### src/rtl/traffic_pkg.sv
// Shared encodings for the intersection phase sequencer: phase codes, light patterns, count width.
package traffic_pkg;

    localparam int CNT_W = 5;

    typedef enum logic [2:0] {
        NS_GREEN  = 3'd0,
        NS_YELLOW = 3'd1,
        RED_A     = 3'd2,
        EW_GREEN  = 3'd3,
        EW_YELLOW = 3'd4,
        RED_B     = 3'd5
    } phase_e;

    localparam logic [2:0] RED = 3'b100;
    localparam logic [2:0] YEL = 3'b010;
    localparam logic [2:0] GRN = 3'b001;

    function automatic logic [2:0] ns_light_of(input phase_e p);
        case (p)
            NS_GREEN:  return GRN;
            NS_YELLOW: return YEL;
            default:   return RED;
        endcase
    endfunction

    function automatic logic [2:0] ew_light_of(input phase_e p);
        case (p)
            EW_GREEN:  return GRN;
            EW_YELLOW: return YEL;
            default:   return RED;
        endcase
    endfunction

    // The EW road owns the shared data path from its green through its clearance.
    function automatic logic ew_owned(input phase_e p);
        return (p == EW_GREEN) || (p == EW_YELLOW) || (p == RED_B);
    endfunction

    function automatic phase_e next_phase(input phase_e p);
        case (p)
            NS_GREEN:  return NS_YELLOW;
            NS_YELLOW: return RED_A;
            RED_A:     return EW_GREEN;
            EW_GREEN:  return EW_YELLOW;
            EW_YELLOW: return RED_B;
            default:   return NS_GREEN;
        endcase
    endfunction

endpackage

### src/rtl/phase_timer.sv
// Loadable down-counter that saturates at 0; load wins over decrement.
// One-cycle latency from load/en to cnt; no backpressure.
module phase_timer
    import traffic_pkg::*;
#(
    parameter logic [CNT_W-1:0] RST_VAL = '0
) (
    input  logic             clk,
    input  logic             rst,
    input  logic             load,
    input  logic [CNT_W-1:0] load_val,
    input  logic             en,
    output logic [CNT_W-1:0] cnt,
    output logic             last
);

    logic [CNT_W-1:0] r_cnt;

    always_ff @(posedge clk) begin
        if (rst) begin
            r_cnt <= RST_VAL;
        end else if (load) begin
            r_cnt <= load_val;
        end else if (en && (r_cnt != '0)) begin
            r_cnt <= r_cnt - 1'b1;
        end
    end

    assign cnt  = r_cnt;
    assign last = (r_cnt == CNT_W'(1));

endmodule

### src/rtl/traffic_phase_ctrl.sv
// Two-road phase sequencer: NS holds green until an EW request is latched, then one EW cycle runs.
// All outputs registered, one cycle after tick; no backpressure, tick=0 freezes timing.
module traffic_phase_ctrl
    import traffic_pkg::*;
#(
    parameter int unsigned GREEN_NS_T = 20,
    parameter int unsigned GREEN_EW_T = 15,
    parameter int unsigned YELLOW_T   = 3,
    parameter int unsigned RED_T      = 1
) (
    input  logic             clk,
    input  logic             rst,
    input  logic             tick,
    input  logic             ew_req,
    output logic [2:0]       ns_light,
    output logic [2:0]       ew_light,
    output logic             sel,
    output logic [CNT_W-1:0] cnt,
    output logic [2:0]       phase
);

    function automatic logic [CNT_W-1:0] dur_of(input phase_e p);
        case (p)
            NS_YELLOW, EW_YELLOW: return CNT_W'(YELLOW_T);
            RED_A, RED_B:         return CNT_W'(RED_T);
            EW_GREEN:             return CNT_W'(GREEN_EW_T);
            default:              return CNT_W'(GREEN_NS_T);
        endcase
    endfunction

    phase_e           r_state;
    logic             r_req_pend;
    logic [2:0]       r_ns_light;
    logic [2:0]       r_ew_light;
    logic             r_sel;

    logic [CNT_W-1:0] w_cnt;
    logic             w_last;
    logic             w_zero;
    logic             w_adv;
    phase_e           w_nxt_state;

    assign w_zero = (w_cnt == '0);

    // NS green may sit at 0 indefinitely; every other phase leaves on its last tick.
    always_comb begin
        w_adv = 1'b0;
        if (tick) begin
            if (r_state == NS_GREEN) begin
                w_adv = r_req_pend && (w_last || w_zero);
            end else begin
                w_adv = w_last || w_zero;
            end
        end
        w_nxt_state = w_adv ? next_phase(r_state) : r_state;
    end

    phase_timer #(
        .RST_VAL (CNT_W'(GREEN_NS_T))
    ) u_timer (
        .clk      (clk),
        .rst      (rst),
        .load     (w_adv),
        .load_val (dur_of(w_nxt_state)),
        .en       (tick),
        .cnt      (w_cnt),
        .last     (w_last)
    );

    always_ff @(posedge clk) begin
        if (rst) begin
            r_state    <= NS_GREEN;
            r_req_pend <= 1'b0;
            r_ns_light <= GRN;
            r_ew_light <= RED;
            r_sel      <= 1'b0;
        end else begin
            r_state    <= w_nxt_state;
            r_ns_light <= ns_light_of(w_nxt_state);
            r_ew_light <= ew_light_of(w_nxt_state);
            r_sel      <= ew_owned(w_nxt_state);
            // Entering EW green consumes the request, even if one is seen that same cycle.
            if (w_adv && (w_nxt_state == EW_GREEN)) begin
                r_req_pend <= 1'b0;
            end else if (ew_req && (r_state != EW_GREEN)) begin
                r_req_pend <= 1'b1;
            end
        end
    end

    assign ns_light = r_ns_light;
    assign ew_light = r_ew_light;
    assign sel      = r_sel;
    assign cnt      = w_cnt;
    assign phase    = r_state;

endmodule

### config.mk
export PLATFORM = asap7
export DESIGN_NAME = traffic_phase_ctrl
export DESIGN_NICKNAME = d
export VERILOG_FILES = /design/src/rtl/traffic_pkg.sv /design/src/rtl/phase_timer.sv /design/src/rtl/traffic_phase_ctrl.sv
export SDC_FILE = /design/constraint.sdc
export NUM_CORES = 1
export LEC_CHECK = 0
export BUFFER_PORTS_ARGS = -buffer_cell BUFx4_ASAP7_75t_R
export CAP_MARGIN = 0
export CORE_MARGIN = 1.2
export CORE_UTILIZATION = 58
export CORNER = BC
export CTS_CLUSTER_DIAMETER = 10
export CTS_CLUSTER_SIZE = 28
export DETAILED_ROUTE_END_ITERATION = 7
export GPL_TIMING_DRIVEN = 1
export PLACE_DENSITY = 0.81
export SLEW_MARGIN = 15
export SYNTH_ARGS = -nofsm -noshare
export SYNTH_HDL_FRONTEND = slang
export SYNTH_SLANG_ARGS = --single-unit
export TNS_END_PERCENT = 30
### constraint.sdc
# times in ps, capacitances in fF
create_clock -name clk -period 343 [get_ports clk]
set_input_delay 51.45 -clock clk [delete_from_list [all_inputs] [get_ports clk]]
set_output_delay 51.45 -clock clk [all_outputs]
set_load 0.5 [all_outputs]
# Yosys cells after proc, flatten, opt, wreduce, memory -nomap -nowiden
# Index checks and enable logic that the tools add are counted.
dict set report classes {
  order_cmp 0
  reduce_logical 15
  addsub 1
  div_mod_pow 0
  multipliers 0
  bitwise_logic 0
  eq_ne 11
  n_mux 9
  n_shift 0
}
# operator count
set op_table {}
lappend op_table {{3-bit one-hot mux with 5 select lines} 1}
lappend op_table {{5-bit one-hot mux with 3 select lines} 1}
lappend op_table {{3-bit by 2-bit equality test with 1-bit output, second input constant} 4}
lappend op_table {{3-bit one-hot mux with 2 select lines} 2}
lappend op_table {{5-bit two-way mux} 2}
lappend op_table {{3-bit equality test, second input constant} 3}
lappend op_table {{3-bit by 1-bit equality test with 1-bit output, second input constant} 2}
lappend op_table {{3-bit zero test} 2}
lappend op_table {{2-bit OR reduction} 3}
lappend op_table {{5-bit by 1-bit equality test with 1-bit output, second input constant} 1}
lappend op_table {{5-bit zero test} 1}
lappend op_table {{5-bit nonzero test} 1}
lappend op_table {{5-bit by 1-bit subtractor with 5-bit output, second input constant} 1}
lappend op_table {{1-bit logical AND} 4}
lappend op_table {{1-bit logical OR} 3}
lappend op_table {{3-bit two-way mux} 1}
lappend op_table {{3-bit by 2-bit != test with 1-bit output, second input constant} 1}
lappend op_table {{1-bit two-way mux} 2}
lappend op_table {{2-bit nonzero test} 1}
dict set report totals {
  latchBits 0
  elab_cells 42
  in_bits 4
  output_inout_bits 15
  ramBits 0
  mem_count 0
  romBits 0
  reg_bits 16
}

# Longest topological paths before layout
# Gate-level depths: netlist of the first run.
dict set report depth {
  ltp_word 10
  mapped_depth 6
  depth_no_buf 4
}

# By module
# From an unflattened synthesis of the first run, not the netlist that was laid out.
dict set report hier_totals {
  cells_unflattened 121
  hier_area_um2 15.003
}
# mod seq_area_each_um2 cells_each area_each_um2 instances
set by_module_without_submodules {}
lappend by_module_without_submodules {traffic_phase_ctrl 3.208 77 9.900 1}
lappend by_module_without_submodules {phase_timer 1.458 44 5.103 1}

# Worst setup path before layout of the first run
# OpenSTA, ideal clock, no wires.
dict set report synth_timing {
  path_type {input -> register}
  from {input tick}
  to {register u_timer.r_cnt[2] (netlist: u_timer.cnt[2])}
  n_path_buf 1
  setup_ps 14.2
  slack_ps 174.7
  t_arrival_ps 154.0
  required_ps 328.8
  path_stages 5
  path_cell_list {AND5x2 -> BUFx3 -> AND4x1 -> AOI211x1 -> AOI22x1}
}
dict set report synth_between {
  elab_chain_cells 6
  elab_cells_between_ends 13
  cone_classes {eq/ne: 5; mux: 4; reduce/logical: 4}
}
# element line
set synth_lines {}
lappend synth_lines {{from (decl)} traffic_phase_ctrl.sv:13} ;# input logic tick,
lappend synth_lines {{1-bit two-way mux} traffic_phase_ctrl.sv:48} ;# if (tick) begin
lappend synth_lines {{3-bit two-way mux} traffic_phase_ctrl.sv:55} ;# w_nxt_state = w_adv ? next_phase(r_state) : r_state;
lappend synth_lines {{3-bit equality test (tied with other cells)} traffic_phase_ctrl.sv:23} ;# case (p)
lappend synth_lines {{2-bit OR reduction} traffic_phase_ctrl.sv:23}
lappend synth_lines {{5-bit one-hot mux with 3 select lines} traffic_phase_ctrl.sv:23}
lappend synth_lines {{5-bit two-way mux} phase_timer.sv:22} ;# end else if (load) begin
lappend synth_lines {{to (signal assigned)} phase_timer.sv:23} ;# r_cnt <= load_val;
lappend synth_lines {{to (signal assigned)} phase_timer.sv:25} ;# r_cnt <= r_cnt - 1'b1;
lappend synth_lines {{to (decl)} phase_timer.sv:17} ;# logic [CNT_W-1:0] r_cnt;
# Several ways; a longest one is shown, not always the timed one.
# A chain may end at the register's enable or synchronous reset.

# Worst setup path in the final report of the first run
dict set report layout_timing {
  from {register r_state[0] (netlist: phase[0])}
  to {output phase[0]}
}
# element line
set layout_lines {}
lappend layout_lines {{from (decl)} traffic_phase_ctrl.sv:31} ;# phase_e r_state;
lappend layout_lines {{from (signal assigned)} traffic_phase_ctrl.sv:78} ;# r_state <= w_nxt_state;
lappend layout_lines {{to (decl)} traffic_phase_ctrl.sv:19} ;# output logic [2:0] phase
# No word-level cell between the ends.

==> results.yml, run 1 <==
floorplan:
  die_area_um2: 50.68
  ios: 19
  fp-row-count: 16
  core_um2: 20.06
  initial_core_util_pct: 64.39
  die_w_um: 7.119
  die_h_um: 7.119
flow_run:
  cap_violations: 0
yosys:
  synth_area_per_cell_um2: 0.1219
  synth-adder-area-share_pct: 0
  yosys_warnings: 1
  syn_inst: 106
  synth_cell_types: 24
  syn-num-nets: 110
  synth_area_um2: 12.92
  synth_compound_area_share_pct: 28.78
  synth_comb_area_leader: "compound AO/OA/AOI/OAI gates"
  synth-xor-area-share_pct: 2.483
  synthSimpleGateAreaFrac_pct: 22.12
  yosysSeqAreaShare_pct: 36.12
  ys_ff_latch: 16
cells_and_area:
  final_cell_mix: "INVx1 (19), BUFx4 (18), DFFHQNx1 (16)"
  drive_gt1_share_pct: 35.25
  diodes: 0
  syn_to_final_growth_pct: 19.98
  layout_commonest_cell: "INVx1"
  fin_nets: 127
power:
  p_per_area_nw_per_um2: 9409
  p_total_uw: 145.8
  vdd_drop_max_mv: 3.974
  leakagePower_uw: 0.009892
worst_setup_path:
  crit_start: "phase[0]"
  cp.required_ps: 292
  crit_path_end_kind: "output pin"
  path_cells: "INVx1, BUFx4"
  worst_path_largest_cell_delay_ps: 64
  crit_type: "reg2out"
  cp_slowest_cell: "DFFHQNx1"
  crit_path_max_fanout: 10
  critPathArrivalTime_ps: 157
  r2r-start: "u_timer.cnt[3]"
  startpoint_type: "flip-flop"
  rrSetupSlack_ps: 145
  r2r_cells: 4
  path_buf_inv: 2
  critPathTopFamily: "flip-flops"
  r2r_end: "u_timer.cnt[1]"
sta:
  worstMarginPinSlew_ps: 77.77
  fin_crit_sh_pct: 60.82
  rsz0062_at_grt: "no"
  finalCriticalPeriod_ps: 208.6
  slew_violations: 0
  hold_violations: 0
  setup_viol_count_final: 0
  slew_headroom_pct: 75.70
  fin_tns_setup_ps: 0
  fmax_mhz: 4793
  fin_skew_ps: 3.037
routing:
  wirelength_um: 227
  avgRoutedWirePerCell_um: 1.474
  vias_per_cell: 6.266
  vias: 965
  remaining_drc_errors: 0
  ant_nets: 0
  drt_iter0_drc: 25
  dr.pass1.iters: 2
global_routing:
  grt-ovfl-total: 0
  grtUsagem4_pct: 3.083
  track_usage_pct: 5.935
  top_usage_layer: "M2"
  grtUsagem3_pct: 10.01
  grt_pass1_wl_um: 381
  grt_use_m2_pct: 13.85
  grt_max_degree: 16
  grt_pass1_vias: 863
place:
  port-buffer-count: 18
  place_hpwl_um: 172.1
  place_congestion: 0.5181
worst_hold_path:
  min_from: "rst"
  hp-class: "in2reg"
  whs_endpoint: "phase[2]"
  hold_depth: 2
cts:
  clk_path_buf_depth: 2
  htree_levels: 1
  cts_inserted_buffers: 3
  clockRootBuffer: "BUFx2"
  hold_buffers: 0
  path_clk_slew_ps: 22
  cts_tree: "done"
  cts_sinks: 16
  insertion_delay_ps: 33
  post-cts-setup-buffers: 0
  ctsResizeCount: 0
status:
  run_status: "finished, final reports clean"
[report_power, final]
group | internal, µW | switching, µW | leakage (µW)
Clock | 18.9 | 23.3 | 0.000217
Combinational | 15.6 | 10.8 | 0.00720
Sequential | 73.3 | 3.92 | 0.00248
Total | 108 | 38.0 | 0.00989
[metal layers]
layer	routed length (µm)	vias up	part of all wire, %
M7	0	-	0
M6	0	0	0
M5	12	0	5.3
M4	27	15	12
M3	101	69	44
M2	86	491	38
M1	-	390	-
[cells in the mapped netlist]
cell	n	area share, %
INVx1	19	6.4
DFFHQNx1	16	36
AO21x1	13	8.8
OA21x2	7	5.5
AND2x2	6	4.1
NAND2x1	6	4.1
AND3x1	4	2.7
AOI21x1	4	3.6
BUFx2	4	2.3
AND4x1	3	2.4
OA211x2	3	2.7
OAI21x1	3	2.7
OR3x1	3	2.0
AND5x1	2	1.8
AOI211x1	2	2.7
OR2x2	2	1.4
XNOR2x2	2	2.5
AND5x2	1	2.3
AOI221x1	1	1.6
AOI22x1	1	1.1
BUFx3	1	0.68
BUFx6f	1	1.1
NOR2x1	1	0.68
OR4x1	1	0.79
[per-stage QoR]
step	util [%]	hold slack (ps)	setup WS, ps	std cells	cell area (µm²)
finish	77.25	32.40	134.4	154	15.50
global route	77.25	32.80	128.4	154	15.50
CTS	77.25	32.20	134.6	154	15.50
detailed placement	75.58	51.20	134.6	150	15.16
global placement	75.58	52.62	136.3	150	15.16
floorplan	-	48.84	174.7	106	12.92
[cells by family after synthesis]
family                 after synthesis
AND/OR/NAND/NOR                     29
buffers and inverters               25
flip-flops                          16
XOR/XNOR                             2
AO/OA/AOI/OAI                       34
[worst max path at each step]
stage,slack [ps],depth (start not counted),to
floorplan,175,5,u_timer.cnt[2]
global placement,136,5,u_timer.cnt[1]
detailed placement,135,5,u_timer.cnt[1]
CTS,135,2,phase[0]
global route,128,2,phase[0]
finish,134,2,phase[0]
[registers in the layout (all words and copies together) (netlist names)]
name	cells
sel	1
phase	3
u_timer.cnt	5
ns_light	3
r_req_pend	1
ew_light	3
[final cells by class]
type                       count  area (µm²)
inverter                      19      0.8311
clock buffer                   4      0.3353
tap                           32      0.9331
timing repair buffer          18       1.837
fill                         109       4.564
multi-input combinational     65       6.896
sequential                    16       4.666
(Power assumes the default switching activity.)
==> run 2, diff against run 1 <==
Settings changed: CORE_UTILIZATION 58 to 49, PLACE_DENSITY 0.81 to 0.73.
Clock period 343 ps to 170 ps, I/O delays scaled along.
==> results.yml, run 2 (synthesis gave the netlist of run 1 again) <==
cells_and_area:
  fin_nets: 138
  final_util_pct: 67.55
  syn_to_final_growth_pct: 29.01
  diodes: 0
  fill_cells: 144
  final_cell_area_um2: 16.66
  drive_gt1_share_pct: 42.11
  largest_reg_flops: 5
  final_cell_mix: "INVx1 (18), BUFx4 (18), DFFHQNx1 (15)"
routing:
  drt_iter0_drc: 45
  avgRoutedWirePerCell_um: 1.402
  vias: 998
  m4WireLength_um: 15
  dr.pass1.iters: 2
  wirelength_um: 237
  wl_m3_um: 111
  vias_per_cell: 5.905
  ant_nets: 0
  drt-m2-wl_um: 95
  remaining_drc_errors: 0
sta:
  setup_viol_count_final: 0
  fmax_mhz: 6082
  finalCriticalPeriod_ps: 164.4
  slew_violations: 0
  fin_crit_sh_pct: 96.71
  hold_slack_ps: 7.317
  worstMarginPinSlew_ps: 44.65
  hold_violations: 0
  fin_skew_ps: 2.303
  fin_tns_setup_ps: 0
  rsz0062_at_grt: "no"
  slew_headroom_pct: 86.05
floorplan:
  die_h_um: 7.534
  initial_core_util_pct: 52.37
  die_w_um: 7.534
  ios: 19
  fp-row-count: 18
  die_area_um2: 56.76
  core_um2: 24.67
cts:
  clk_path_buf_depth: 2
  hold_buffers: 0
  cts_inserted_buffers: 3
  path_clk_slew_ps: 21
  cts_sinks: 16
  clockRootBuffer: "BUFx2"
  htree_levels: 1
  cts_tree: "done"
  insertion_delay_ps: 33
worst_setup_path:
  crit_path_end_kind: "flip-flop"
  crit_start: "u_timer.cnt[3]"
  startpoint_type: "flip-flop"
  crit_type: "reg2reg"
  path_buf_inv: 0
  cp_slowest_cell: "DFFHQNx1"
  cp.required_ps: 194
  r2r-start: "u_timer.cnt[3]"
  critPathArrivalTime_ps: 188
  critPathTopFamily: "compound AO/OA/AOI/OAI gates"
  worst_path_largest_cell_delay_ps: 44
  crit_path_max_fanout: 7
  path_cells: "AND5x2, OAI21x1, OA211x2, AOI211x1"
global_routing:
  grt-ovfl-total: 0
  grt_pass1_wl_um: 401
  grt_max_degree: 11
  track_usage_pct: 5.451
  grt_pass1_vias: 930
place:
  place_hpwl_um: 194.2
  place_congestion: 0.4857
  port-buffer-count: 18
  postPlaceCellArea_um2: 16.30
power:
  p_per_area_nw_per_um2: 18100
  p_total_uw: 301.6
  leakagePower_uw: 0.01125
  vdd_drop_max_mv: 8.467
worst_hold_path:
  min_from: "rst"
  hp-class: "in2reg"
status:
  run_status: "finished, final reports clean"
flow_run:
  cap_violations: 0
## run 2: changes by cell type in the layout (fill, tap and decap cells not counted), sizes merged
cell,previous run,this run
BUF,22,33
## run 2: what timing repair did
| action | CTS | global route |
|---|---|---|
| endpoints found under the hold margin | 0 | 0 |
| setup buffers | 0 | 0 |
| endpoints found under the setup margin | 0 | 2 |
| resized for setup | 0 | 2 |
## run 2: path summary, 6_finish.rpt
path | end | slack [ps] | depth (start not counted)
hold reg to reg | u_timer.cnt[0] | 58 | 3
setup / recovery | u_timer.cnt[1] | 6 | 4
hold / removal | ew_light[1] | 7 | 2
setup reg to reg | u_timer.cnt[1] | 6 | 4
## run 2: metrics by stage
stage               worst slack, ps  std cells
finish                        5.594        169
global route                  1.644        169
CTS                           3.153        169
detailed placement            3.858        165
global placement              6.306        165
floorplan                     1.975        106
## run 2: worst register-to-register path, stage by stage (launching register included)
cell and delay, ps:
DFFHQNx1 44, AND5x2 38, OAI21x1 25, OA211x2 37, AOI211x1 11
## run 2: per-layer routing
| metal | track usage (%) | part of all wire [%] | vias up |
|---|---|---|---|
| M7 | 0 | 0 | - |
| M3 | 10.02 | 47 | 52 |
| M6 | 0 | 0 | 0 |
| M2 | 12.21 | 40 | 517 |
| M4 | 1.651 | 6.3 | 17 |
| M1 | - | - | 412 |
| M5 | 2.870 | 5.9 | 0 |
## run 2: final cells by class
type	instances	area [µm²]	share of cell area [%]
tap	36	1.050	6.299
sequential	16	4.680	28.08
clock buffer	4	0.3353	2.012
multi-input combinational	65	6.896	41.38
inverter	19	0.8456	5.074
timing repair buffer	29	2.858	17.15
## run 2: power breakdown
group | total (µW) | switching [µW] | internal [µW]
Sequential | 152 | 4.29 | 148
Combinational | 65.0 | 26.9 | 38.0
Clock | 84.4 | 46.3 | 38.0
Total | 302 | 77.5 | 224
==> run 3, diff against run 2 <==
Settings changed: ABC_AREA set to 1, CORE_UTILIZATION 49 to 50.
==> results.yml, run 3 <==
worst_setup_path:
  cp.required_ps: 197
  crit_start: "u_timer.cnt[4]"
  rrSetupSlack_ps: 0.7
  r2r-start: "u_timer.cnt[4]"
  crit_path_max_fanout: 8
  critPathArrivalTime_ps: 197
  crit_path_end_kind: "flip-flop"
  startpoint_type: "flip-flop"
  crit_type: "reg2reg"
yosys:
  synth.most_common_cell: "INVx1"
  syn_inst: 120
  ys_ff_latch: 16
  async_flop_share_pct: 0
  synth_cell_types: 23
  synth_area_per_cell_um2: 0.1277
  synthTopCellsByArea: "DFFHQNx1 (30%), OAI21x1 (13%), NAND2x1 (8.0%), NAND2x2 (6.7%), NAND3x1 (6.3%)"
  synth-main-ff-cell: "DFFHQNx1"
  yosysSeqAreaShare_pct: 30.45
  synth_area_um2: 15.32
  yosys_warnings: 1
  synth_common_cells: "INVx1 (21), OAI21x1 (17), DFFHQNx1 (16)"
  syn-num-nets: 124
  yosysTopAreaCell: "DFFHQNx1"
  yosysTopAreaCellShare_pct: 30.45
power:
  leakagePower_uw: 0.01565
  swShare_pct: 29.03
  p_comb_share_pct: 26.3
  power_frac_seq_pct: 47.1
  pwr-share-clk_pct: 26.6
  vdd_drop_max_mv: 8.223
  p_switching_uw: 93.73
  p_total_uw: 322.9
  p_per_area_nw_per_um2: 15190
  internal_power_uw: 229.1
cts:
  hold_buffers: 0
  insertion_delay_ps: 33
  clockRootBuffer: "BUFx2"
  htree_levels: 1
  path_clk_slew_ps: 22
  cts_sinks: 16
  cts_inserted_buffers: 3
  clk_path_buf_depth: 2
  cts_tree: "done"
global_routing:
  grt_pass1_vias: 1074
  grt-ovfl-total: 0
  grt_max_degree: 10
  track_usage_pct: 5.907
  grt_pass1_wl_um: 466
cells_and_area:
  diodes: 0
  fin_nets: 174
  largest_reg_flops: 5
  layout_commonest_cell: "BUFx3"
  syn_to_final_growth_pct: 38.72
  final_util_pct: 75.98
  final_cell_mix: "BUFx3 (25), INVx1 (19), BUFx4 (18)"
  final_cell_area_um2: 21.26
  drive_gt1_share_pct: 45.56
worst_hold_path:
  min_from: "rst"
  hp-class: "in2reg"
routing:
  ant_nets: 0
  drt_iter0_drc: 12
  remaining_drc_errors: 0
  wirelength_um: 269
  vias: 1110
  dr.pass1.iters: 2
  avgRoutedWirePerCell_um: 1.300
  vias_per_cell: 5.362
floorplan:
  ios: 19
  fp-row-count: 19
  core_um2: 27.98
  die_w_um: 7.935
  die_area_um2: 62.96
  initial_core_util_pct: 54.77
  die_h_um: 7.935
place:
  postPlaceCellArea_um2: 20.43
  place_hpwl_um: 231.8
  port-buffer-count: 18
  place_congestion: 0.4894
sta:
  setup_viol_count_final: 0
  slew_violations: 0
  fin_crit_sh_pct: 99.62
  fmax_mhz: 5905
  worstMarginPinSlew_ps: 39.00
  rsz0062_at_grt: "yes"
  hold_violations: 0
  hold_slack_ps: 4.068
  finalCriticalPeriod_ps: 169.3
  slew_headroom_pct: 87.81
  fin_skew_ps: 2.415
status:
  run_status: "finished, final reports clean"
flow_run:
  cap_violations: 0
==> run 3: cell count changes after synthesis, moves of 6 or more <==
cell	delta
NAND2x1	+8
AO21x1	-10
NAND3x1	+6
NOR2x1	+7
NAND2x2	+7
OAI21x1	+14
==> run 3: logic make-up (layout without fill, tap and decap cells) <==
family	after synthesis	in the layout	share of synthesized area (%)
simple gates	42	42	31.59
compound gates	30	30	23.03
buf+inv	28	77	10.75
flops	16	16	30.45
xor+xnor	4	4	4.186
==> run 3: per-layer routing <==
layer	global-route usage [%]	wire length (µm)	share of wire [%]	up-vias
M6	0	0	0	0
M1	-	-	-	473
M4	1.913	19	7.1	11
M2	12.98	108	40	589
M7	0	0	0	-
M3	11.88	133	49	37
M5	1.891	7	2.6	0
==> run 3: worst max-delay path: stages, from the launching register on <==
cell      delay, ps
DFFHQNx1         47
NAND3x1          23
NOR2x2           17
NAND2x2          16
BUFx6f           15
NAND2x2          13
OA21x2           21
NAND2x1           9
==> run 3: path summary, 6_finish.rpt <==
| check | end | cells after the start |
|---|---|---|
| setup / recovery | u_timer.cnt[2] | 7 |
| hold reg to reg | r_req_pend | 1 |
| setup reg to reg | u_timer.cnt[2] | 7 |
| hold / removal | r_req_pend | 2 |
==> run 3: cell type report <==
cell class	instances	area, µm²
inverter	24	1.181
fill	141	6.721
tap	38	1.108
timing repair buffer	49	4.899
clock buffer	4	0.3353
sequential	16	4.666
multi-input combinational	76	9.069
==> run 3: timing repair <==
| item | in CTS | in global routing |
|---|---|---|
| pin swaps | 0 | 9 |
| endpoints found under the setup margin | 2 | 12 |
| hold endpoints to repair | 0 | 0 |
| setup buffers | 2 | 2 |
| resized for setup | 0 | 4 |
==> run 3: through the flow <==
step / setup WS, ps / cells / TNS (ps)
after CTS: 1.253 / 205 / 0
after floorplan: -12.52 / 120 / -30.18
after global routing: -5.425 / 207 / -29.87
after global placement: -0.2381 / 199 / -0.2381
final: 0.6514 / 207 / 0
after detailed placement: -5.029 / 199 / -8.729
==> run 3: power groups by stage <==
| stage | logic, µW | clock network (µW) | registers (µW) |
|---|---|---|---|
| 5_1_grt | 88.9 | 90.1 | 152 |
| 4_1_cts | 83.6 | 85.9 | 152 |
| 3_3_place_gp | 81.8 | 0 | 158 |
| 2_1_floorplan | 56.6 | 0 | 157 |
| 6_report | 84.9 | 86.0 | 152 |
| 3_5_place_dp | 83.1 | 0 | 158 |
